`config.mk`:
```
export PLATFORM = ihp-sg13g2
export DESIGN_NAME = mem_port_arb
export DESIGN_NICKNAME = d
export VERILOG_FILES = /design/src/rtl/mem_port_arb.sv
export SDC_FILE = /design/constraint.sdc
export NUM_CORES = 1
export LEC_CHECK = 0
export BUFFER_PORTS_ARGS = -buffer_cell sg13g2_buf_4
export CAP_MARGIN = 25
export CORE_AREA = 17 17 163 166
export CTS_BUF_LIST = sg13g2_buf_4 sg13g2_buf_8
export DETAILED_ROUTE_END_ITERATION = 8
export DIE_AREA = 0 0 180 183
export GPL_TIMING_DRIVEN = 0
export PLACE_DENSITY = 0.86
export SYNTH_ARGS = -nofsm -noshare
export SYNTH_HDL_FRONTEND = slang
export SYNTH_SLANG_ARGS = --single-unit
```
`constraint.sdc`:
```
create_clock -name clk -period 2.4 [get_ports clk]
set_clock_uncertainty 0.05 [all_clocks]
set_input_delay 0.24 -clock clk [delete_from_list [all_inputs] [get_ports clk]]
set_output_delay 0.24 -clock clk [all_outputs]
set_load 0.02 [all_outputs]
```
`src/rtl/mem_port_arb.sv`:
```
`default_nettype none
// ============================================================================
// Module   : mem_port_arb
// Purpose  : Shares one memory port between an instruction-fetch requester
//            and a data (load/store) requester, with starvation control and
//            an access timeout.
// Revision : 1.0 - initial release
// ============================================================================
module mem_port_arb #(
  parameter int TMO = 15
) (
  input  logic        clk,
  input  logic        rst,
  input  logic        if_req,
  input  logic [15:0] if_addr,
  output logic        if_done,
  output logic [31:0] if_rdata,
  input  logic        d_req,
  input  logic        d_we,
  input  logic [15:0] d_addr,
  input  logic [31:0] d_wdata,
  output logic        d_done,
  output logic [31:0] d_rdata,
  output logic        mem_en,
  output logic        mem_we,
  output logic [15:0] mem_addr,
  output logic [31:0] mem_wdata,
  input  logic [31:0] mem_rdata,
  input  logic        mem_ack,
  output logic        err
);

  localparam int CW = (TMO < 2) ? 1 : $clog2(TMO + 1);

  typedef enum logic [1:0] {
    IDLE  = 2'd0,
    GNT_I = 2'd1,
    GNT_D = 2'd2,
    DONE  = 2'd3
  } state_t;

  state_t        state_q, state_d;
  logic [15:0]   addr_q, addr_d;
  logic          we_q, we_d;
  logic [31:0]   wdata_q, wdata_d;
  logic [1:0]    streak_q, streak_d;
  logic [CW-1:0] cnt_q, cnt_d;
  logic          own_d_q, own_d_d;   // 1: current/last grant belongs to data port
  logic          err_q, err_d;
  logic [31:0]   if_rdata_q, if_rdata_d;
  logic [31:0]   d_rdata_q, d_rdata_d;

  // State and datapath registers; reset abandons any access in flight.
  always_ff @(posedge clk or posedge rst) begin
    if (rst) begin
      state_q    <= IDLE;
      addr_q     <= '0;
      we_q       <= 1'b0;
      wdata_q    <= '0;
      streak_q   <= '0;
      cnt_q      <= '0;
      own_d_q    <= 1'b0;
      err_q      <= 1'b0;
      if_rdata_q <= '0;
      d_rdata_q  <= '0;
    end else begin
      state_q    <= state_d;
      addr_q     <= addr_d;
      we_q       <= we_d;
      wdata_q    <= wdata_d;
      streak_q   <= streak_d;
      cnt_q      <= cnt_d;
      own_d_q    <= own_d_d;
      err_q      <= err_d;
      if_rdata_q <= if_rdata_d;
      d_rdata_q  <= d_rdata_d;
    end
  end

  // Arbitration, grant sequencing, completion capture and timeout.
  always_comb begin
    state_d    = state_q;
    addr_d     = addr_q;
    we_d       = we_q;
    wdata_d    = wdata_q;
    streak_d   = streak_q;
    cnt_d      = cnt_q;
    own_d_d    = own_d_q;
    err_d      = err_q;
    if_rdata_d = if_rdata_q;
    d_rdata_d  = d_rdata_q;
    case (state_q)
      IDLE: begin
        cnt_d = '0;
        err_d = 1'b0;
        // Data has priority unless fetch has already been passed over twice.
        if (d_req && !(if_req && (streak_q == 2'd2))) begin
          state_d = GNT_D;
          addr_d  = d_addr;
          we_d    = d_we;
          wdata_d = d_wdata;
          own_d_d = 1'b1;
          if (if_req && (streak_q != 2'd2)) begin
            streak_d = streak_q + 2'd1;
          end
        end else if (if_req) begin
          state_d  = GNT_I;
          addr_d   = if_addr;
          we_d     = 1'b0;
          wdata_d  = '0;
          own_d_d  = 1'b0;
          streak_d = '0;
        end
      end
      GNT_I, GNT_D: begin
        if (mem_ack) begin
          state_d = DONE;
          if (own_d_q) d_rdata_d  = mem_rdata;
          else         if_rdata_d = mem_rdata;
        end else if (cnt_q == CW'(TMO - 1)) begin
          // Last permitted cycle passed with no ack: complete with error.
          state_d = DONE;
          err_d   = 1'b1;
          if (own_d_q) d_rdata_d  = '0;
          else         if_rdata_d = '0;
        end else begin
          cnt_d = cnt_q + CW'(1);
        end
      end
      DONE: begin
        state_d = IDLE;
      end
      default: begin
        state_d = IDLE;
      end
    endcase
  end

  // Outputs decoded from state so reset clears them immediately.
  always_comb begin
    mem_en    = (state_q == GNT_I) || (state_q == GNT_D);
    mem_we    = mem_en && we_q;
    mem_addr  = addr_q;
    mem_wdata = wdata_q;
    if_done   = (state_q == DONE) && !own_d_q;
    d_done    = (state_q == DONE) && own_d_q;
    err       = (state_q == DONE) && err_q;
    if_rdata  = if_rdata_q;
    d_rdata   = d_rdata_q;
  end

endmodule
`default_nettype wire

```
==> out/metrics.csv, run 1 <==
metric,value,unit
Post-DRT Antenna Nets,0,
antenna cells,0,
worst path cell trace,"buf_4, buf_1, nor2_2, o21ai_1, buf_4, buf_1, buf_2, buf_1, and2_1, a21o_1",
share of layout cells above drive strength 1,0.351,
post-cts gate resize count,0,
GRT overflow,0,
register area,6030,um2
crit-path max cell delay,0.20,ns
fin. max-slew vios,0,
row count,38,
CP endpoint kind,flip-flop,
Max Cap Viol,0,
Initial Util,0.462,
Post-Syn Instances,519,
post-synth design cell area,9650,um2
core area,20900,um2
Crit Path Class,reg2reg,
Mapped Nets,621,
Die W,180,um
initial antenna violation count,0,
most frequent cells in the layout,"buf_4, o21ai_1, dfrbpq_1, buf_1, nand2_1",
Global Route Usage Sum,0.110,
sequential cell area fraction in the yosys report,0.625,
Root Buffer,buf_8,
WL per Instance,31.8,um
crit path max-delay cell type,buf_1,
Multi-input gate area,3060,um2
die height,183,um
Yosys top cell by area,dfrbpq_1,
Pwr per Cell Area,705,nW/um2
Max Root-Sink Buffers,3,
GPL Wtd Cong,0.612,
nets,952,
TritonCTS Buffers,49,
I/O pins,219,
Placed Cells,799,
crit path DAT,1.80,ns
final design utilization,0.691,
Worst-path clk slew,0.02,ns
TritonCTS clock tree,done,
"Clk Latency, worst-skew pair",0.30,ns
max-fanout violation count,1,
top sig layer,Metal5,
combinational power share,0.339,
Layout area overhead,49.7,%
CTS hold repair buffers,0,
number of global-route vias before repair,5469,
well tap count,0,
Metal3 WL,12.9,mm
sequential share of power,0.443,
fmax,596,MHz
IO buf count,217,
synth unique cells,25,
P_int,7.22,mW
Min-Delay Endpoint,mem_wdata[22],
worst r2r path cells,10,
Worst Hold Depth,3,
Worst-Margin Slew,0.253,ns
Critical Path Fanout Max,8,
post-DR vias/cell,6.11,
DP HPWL,21.5,mm
max_slew headroom,0.899,
DRT iter0 DRCs,431,
Reg2Reg Launch Point,state_q[0],
RR Endpoint,mem_wdata[29],
WP data required,2.52,ns
Non-Filler Instances,853,
ys flop type,dfrbpq_1,
TNS Setup,0,ns
worst hold path type,in2reg,
Metal2 WL,13.3,mm
static leakage,555,nW
Final Setup Violations,0,
CP startpoint kind,flip-flop,
Post-CTS Setup Bufs,0,
"most common cell after layout, fill and taps aside",buf_4,
Synth top area share,0.625,
Area contributors post-synth,"dfrbpq_1, o21ai_1, nand2_1",
Worst path most repeated cell,buf_1,
Clock Sinks,123,
crit share post-route,0.699,
clock power share,0.218,
die area,32900,um2
"Avg Cell Area, Syn",18.6,um2
largest net degree at the start of global routing,17,
peak supply drop,7.36,mV
Metal4 wire length,916,um
fill count,893,
Detailed Route WL,27.2,mm
violated checks,max-fanout violations,
HP Start,d_wdata[22],
Tmin final,1.68,ns
drt pass-1 iters,6,
via count,5211,
yosys warns,1,
DRC,0,
status,"finished, violations left",
Design Power,10.2,mW
number of synthesized register bits,123,
CTS H-tree depth,5,
"reg-to-reg slack, setup",0.72,ns
Sw Share,0.291,
Final Hold Fails,0,
first-pass GRT wire length,40.9,mm
Psw,2.97,mW
RSZ-0062 raised after global routing,no,
Hold WS,0.0617,ns
==> per-stage QoR <==
stage | setup WS (ns) | instance area [um2]
after floorplan | 0.823 | 9650
after global placement | 0.405 | 12800
after detailed placement | 0.734 | 13300
after CTS | 0.749 | 14400
after global routing | 0.624 | 14400
final | 0.723 | 14400
==> metal layers <==
layer   vias up  global-route usage
Metal1     2547                   -
Metal2     2491               0.267
Metal3      169               0.180
Metal4        4             0.00248
Metal5        -                   0
==> final cells by class <==
| type | instances | share of cell area |
|---|---|---|
| repair buffers | 280 | 0.250 |
| plain buffers | 42 | 0.0314 |
| multi-input cells | 334 | 0.212 |
| clock inverters | 5 | 0.00188 |
| clock buffers | 49 | 0.0800 |
| inverters | 20 | 0.00766 |
| flip-flops and latches | 123 | 0.417 |
==> power groups by stage <==
stage,logic (mW),registers [mW],clock network [mW]
3_3_place_gp,3.19,4.49,0
6_report,3.46,4.51,2.22
5_1_grt,3.70,4.58,2.33
2_1_floorplan,1.22,4.90,0
3_5_place_dp,3.43,4.51,0
4_1_cts,3.46,4.51,2.23
==> flip-flops by register name, indices dropped and copies added (netlist names) <==
name and flops:
d_rdata 32, if_rdata 32, mem_wdata 32, mem_addr 16, cnt_q 4, state_q 2
streak_q 2, err_q 1, own_d_q 1, we_q 1
==> cell usage after synthesis (5+ instances only) <==
library cell	count
a21o_1	29
a21oi_1	25
a22oi_1	17
and2_1	31
buf_1	12
buf_2	16
buf_4	12
dfrbpq_1	123
inv_1	20
nand2_1	67
nor2_1	5
o21ai_1	139
==> cells by family after synthesis <==
logic type / count (synthesis) / share of synthesized area
compound gates: 211 / 0.213
xor+xnor: 1 / 0.00150
buf+inv: 62 / 0.0583
flops: 123 / 0.625
simple gates: 122 / 0.103
==> worst max-delay path, delay by kind of cell (launching register included) <==
family / cells / cell delay [ns]
compound gates: 2 / 0.15
buf+inv: 6 / 0.90
flops: 1 / 0.19
simple gates: 2 / 0.28
==> how the worst max path moves through the flow <==
stage,depth (start not counted),from,to,slack [ns]
global placement,2,rst,mem_wdata[27],0.41
floorplan,1,rst,cnt_q[0],0.82
detailed placement,9,mem_ack,d_rdata[6],0.73
global route,9,state_q[0],mem_wdata[29],0.62
CTS,9,state_q[0],mem_wdata[29],0.75
finish,10,state_q[0],mem_wdata[29],0.72
(Power assumes the default switching activity.)
==> run 2, diff against run 1 <==
Clock period 2.4 ns to 1.45 ns, I/O delays scaled along.
==> run 2 against run 1 <==
Compared with the run above:
- the run still ends with max-fanout violations unresolved
- die area unchanged
- combinational power is 80% higher
- final area rose by 9.7%
- core utilization increased by 6.7 points
- sequential power is 67% higher
- hold slack worse by 0.051 ns
- clock power is 67% higher
- register-to-register slack worse by 0.66 ns
- first-iteration DRC count increased by 36%
- largest power group unchanged
==> out/metrics.csv, run 2 (synthesis gave the netlist of run 1 again) <==
metric,value,unit
worst setup margin,0.0508,ns
Post-DRT Antenna Nets,0,
fin. max-slew vios,0,
I/O pins,219,
RSZ-0062 raised after global routing,no,
CTS H-tree depth,5,
WL per Instance,35.5,um
drt pass-1 iters,6,
Worst-path clk slew,0.02,ns
Global Route Usage Sum,0.132,
Max Root-Sink Buffers,3,
status,"finished, violations left",
"most common cell after layout, fill and taps aside",buf_4,
Metal3 global-route usage,0.187,
Initial Util,0.462,
die height,183,um
crit path max-delay cell type,dlygate4sd3_1,
Worst path most repeated cell,buf_4,
fmax,715,MHz
Clock Sinks,123,
crit path DAT,1.53,ns
Die W,180,um
crit-path max cell delay,0.38,ns
TritonCTS Buffers,49,
worst hold path type,in2reg,
Pwr per Cell Area,1100,nW/um2
post-DR vias/cell,6.31,
CP endpoint kind,flip-flop,
well tap count,0,
antenna cells,0,
initial antenna violation count,0,
Tmin final,1.40,ns
Layout area overhead,64.2,%
core area,20900,um2
GPL Wtd Cong,0.604,
max_slew headroom,0.882,
Worst-Margin Slew,0.296,ns
largest net degree at the start of global routing,17,
GRT overflow,0,
CP startpoint kind,primary input,
"Largest delay share family, worst path",buffers and inverters,
Critical Path Fanout Max,8,
WP data required,1.58,ns
share of layout cells above drive strength 1,0.340,
Metal4 usage,0.0186,
Max Cap Viol,0,
worst path cell trace,"dlygate4sd3_1, buf_4, and2_1, buf_2, and2_1, buf_4, buf_4, buf_8, buf_2, a21o_1",
die area,32900,um2
violated checks,max-fanout violations,
Buf/Inv on CP,7,
via count,5920,
final design utilization,0.758,
most frequent cells in the layout,"buf_4, o21ai_1, dfrbpq_1, dlygate4sd3_1, nand2_1",
first-pass GRT wire length,48.3,mm
number of global-route vias before repair,6002,
Root Buffer,buf_8,
"Clk Latency, worst-skew pair",0.30,ns
Final Hold Fails,0,
Final Setup Violations,0,
grt peak-use layer,Metal2,
dpl ws,-0.191,ns
DRC,0,
peak supply drop,18.5,mV
Detailed Route WL,33.3,mm
DRT iter0 DRCs,585,
IO buf count,217,
global-route track usage on Metal2,0.346,
row count,38,
DP HPWL,21.6,mm
TritonCTS clock tree,done,
crit share post-route,0.965,
Crit Path Class,in2reg,
max-fanout violation count,1,
static leakage,512,nW
nets,1037,
==> run 2: cell count changes in the layout (fill, tap and decap cells not counted), sizes merged <==
cell / before / now
dlygate4sd3: 0 / 76
buf: 371 / 380
==> run 2: cell type report <==
class                           count  area, um2
Timing Repair Buffer              365       5000
Multi-Input combinational cell    334       3060
Clock inverter                      5       27.2
Inverter                           20        114
Sequential cell                   123       6030
Buffer                             42        454
Fill cell                         730       5050
Clock buffer                       49       1160
==> run 2: power breakdown <==
part | total, mW | internal (mW) | switching [mW]
registers | 7.54 | 6.82 | 0.719
clock network | 3.71 | 2.48 | 1.23
logic | 6.24 | 2.92 | 3.31
total | 17.5 | 12.2 | 5.26
==> run 2: what timing repair did <==
item / in CTS / in global routing
resized for setup: 8 / 20
setup buffers: 9 / 0
setup endpoints to repair: 70 / 96
pin swaps: 2 / 4
hold endpoints to repair: 73 / 2
hold buffers: 74 / 2
==> run 2: routing by layer <==
layer,routed length [um],vias to the layer above
Metal1,-,2723
Metal2,17100,2864
Metal3,13600,325
Metal4,2490,8
Metal5,10,-
==> run 2: worst register-to-register path, delay by kind of cell (launching register included) <==
| family | cells | stage delay [ns] |
|---|---|---|
| AND/OR/NAND/NOR | 2 | 0.19 |
| AO/OA/AOI/OAI | 2 | 0.15 |
| buffers and inverters | 6 | 0.68 |
| flip-flops | 1 | 0.19 |
==> run 2: stage by stage <==
stage	total power [mW]	hold slack [ns]	TNS [ns]	area [um2]	instances
after global placement	12.7	0.226	0	12800	736
after global routing	18.2	0.00145	0	15800	938
after detailed placement	13.2	0.228	-7.17	13300	800
after CTS	17.1	0.000532	0	15700	937
final	17.5	0.0107	0	15800	938
after floorplan	10.1	0.199	0	9650	519
==> run 2: worst paths after layout <==
kind | slack, ns | depth (start not counted) | startpoint | endpoint
worst min register to register | 0.23 | 2 | mem_wdata[26] | mem_wdata[26]
min in group asynchronous | 0.16 | 3 | rst | we_q
worst max-delay path | 0.05 | 10 | d_req | mem_wdata[12]
worst max register to register | 0.06 | 10 | state_q[0] | mem_wdata[19]
max in group asynchronous | 0.34 | 6 | rst | mem_wdata[17]
worst min-delay path | 0.01 | 3 | mem_rdata[29] | if_rdata[29]
==> run 3, diff against run 2 <==
Settings changed: HOLD_SLACK_MARGIN set to 0.08.
==> run 3 against run 2 <==
Compared with the run above:
- the run still ends with max-fanout violations unresolved
- sequential share of layout area shrank 0.97 points
- hold slack improved by 0.13 ns
- die area unchanged
- critical path depth up 1
- power rose by 0.42%
- sequential power hardly changed
- clock-buffer cell count did not move
- core utilization up 2.0 points
- first-iteration DRC count rose by 3.2%
- final cell count grew 2.7%
- final area grew 2.6%
- combinational power is 1% higher
==> out/metrics.csv, run 3 (synthesis gave the netlist of run 1 again) <==
metric,value,unit
status,"finished, violations left",
violated checks,max-fanout violations,
TritonCTS clock tree,done,
antenna cells,0,
initial antenna violation count,0,
Max Root-Sink Buffers,3,
CP endpoint kind,flip-flop,
first-pass GRT wire length,49.6,mm
"most common cell after layout, fill and taps aside",buf_4,
IO buf count,217,
crit path max-delay cell type,dlygate4sd3_1,
max-fanout violation count,1,
GPL Wtd Cong,0.604,
Worst path most repeated cell,buf_4,
TNS Setup,0,ns
drt pass-1 iters,7,
die height,183,um
Layout area overhead,68.5,%
fin. max-slew vios,0,
Clock Sinks,123,
Max Cap Viol,0,
DRC,0,
Detailed Route WL,33.6,mm
worst path cell trace,"dlygate4sd3_1, buf_4, nand3b_1, and2_1, buf_2, and2_1, buf_4, buf_4, buf_8, buf_2, a21o_1",
WL per Instance,34.9,um
Crit Path Class,in2reg,
largest net degree at the start of global routing,17,
core area,20900,um2
crit-path max cell delay,0.36,ns
"Clk Latency, worst-skew pair",0.29,ns
WP data required,1.58,ns
TritonCTS Buffers,49,
Final Hold Fails,0,
number of global-route vias before repair,6041,
well tap count,0,
DRT iter0 DRCs,604,
Worst-path clk slew,0.02,ns
CTS H-tree depth,5,
Placed Cells,800,
max_slew headroom,0.883,
Post-DRT Antenna Nets,0,
peak supply drop,16.9,mV
Pwr per Cell Area,1080,nW/um2
Design Power,17.6,mW
static leakage,495,nW
Non-Filler Instances,963,
row count,38,
fill count,706,
worst hold path type,in2async,
Final Setup Violations,0,
Worst-Margin Slew,0.293,ns
fmax,713,MHz
I/O pins,219,
via count,6026,
Root Buffer,buf_8,
DP HPWL,21.6,mm
Die W,180,um
Global Route Usage Sum,0.135,
CP startpoint kind,primary input,
Tmin final,1.40,ns
crit path DAT,1.54,ns
Initial Util,0.462,
post-DR vias/cell,6.26,
final design utilization,0.778,
nets,1062,
share of layout cells above drive strength 1,0.332,
GRT overflow,0,
most frequent cells in the layout,"buf_4, o21ai_1, dfrbpq_1, dlygate4sd3_1, nand2_1",
crit share post-route,0.968,
die area,32900,um2
Critical Path Fanout Max,8,
[run 3: repair_timing]
| item | 4_1_cts | 5_1_grt |
|---|---|---|
| endpoints found under the hold margin | 115 | 0 |
| setup buffers | 9 | 0 |
| resized for setup | 8 | 22 |
| hold buffers | 101 | 0 |
| endpoints found under the setup margin | 70 | 92 |
| pin swaps | 2 | 5 |
[run 3: power breakdown]
group,internal (mW),switching [mW]
Sequential,6.82,0.726
Clock,2.48,1.24
Combinational,2.96,3.33
[run 3: final cells by class]
type	count	area [um2]	share of cell area
Buffer	42	454	0.0279
Clock buffer	49	1160	0.0711
Multi-Input combinational cell	334	3060	0.189
Timing Repair Buffer	390	5410	0.333
Inverter	20	114	0.00703
Sequential cell	123	6030	0.371
Clock inverter	5	27.2	0.00167
[run 3: metrics by stage]
| step | instance area (um2) | hold slack, ns | worst slack [ns] |
|---|---|---|---|
| finish | 16300 | 0.145 | 0.0466 |
| global route | 16300 | 0.151 | -0.000850 |
| CTS | 16200 | 0.142 | 0.000963 |
| detailed placement | 13300 | 0.228 | -0.191 |
| global placement | 12800 | 0.226 | 0.226 |
| floorplan | 9650 | 0.199 | 0.349 |
[run 3: final timing paths]
path                       cells past startpoint  slack [ns]     startpoint            end
max                                           11        0.05         if_req   mem_wdata[6]
min in group clk                               4        0.19        mem_ack   if_rdata[25]
max reg2reg                                    8        0.07       cnt_q[3]    d_rdata[15]
min                                            3        0.14            rst           we_q
min reg2reg                                    2        0.23  mem_wdata[26]  mem_wdata[26]
max in group asynchronous                      6        0.39            rst  mem_wdata[15]
[run 3: per-layer routing]
metal	track usage	vias up	wire, um
Metal5	0	-	11
Metal4	0.00977	4	2140
Metal3	0.191	343	13700
Metal2	0.365	2907	17700
Metal1	-	2772	-
[run 3: critical path, delay by kind of cell]
kind | cells | cell delay (ns)
buffers and inverters | 7 | 0.98
AND/OR/NAND/NOR | 3 | 0.28
AO/OA/AOI/OAI | 1 | 0.13
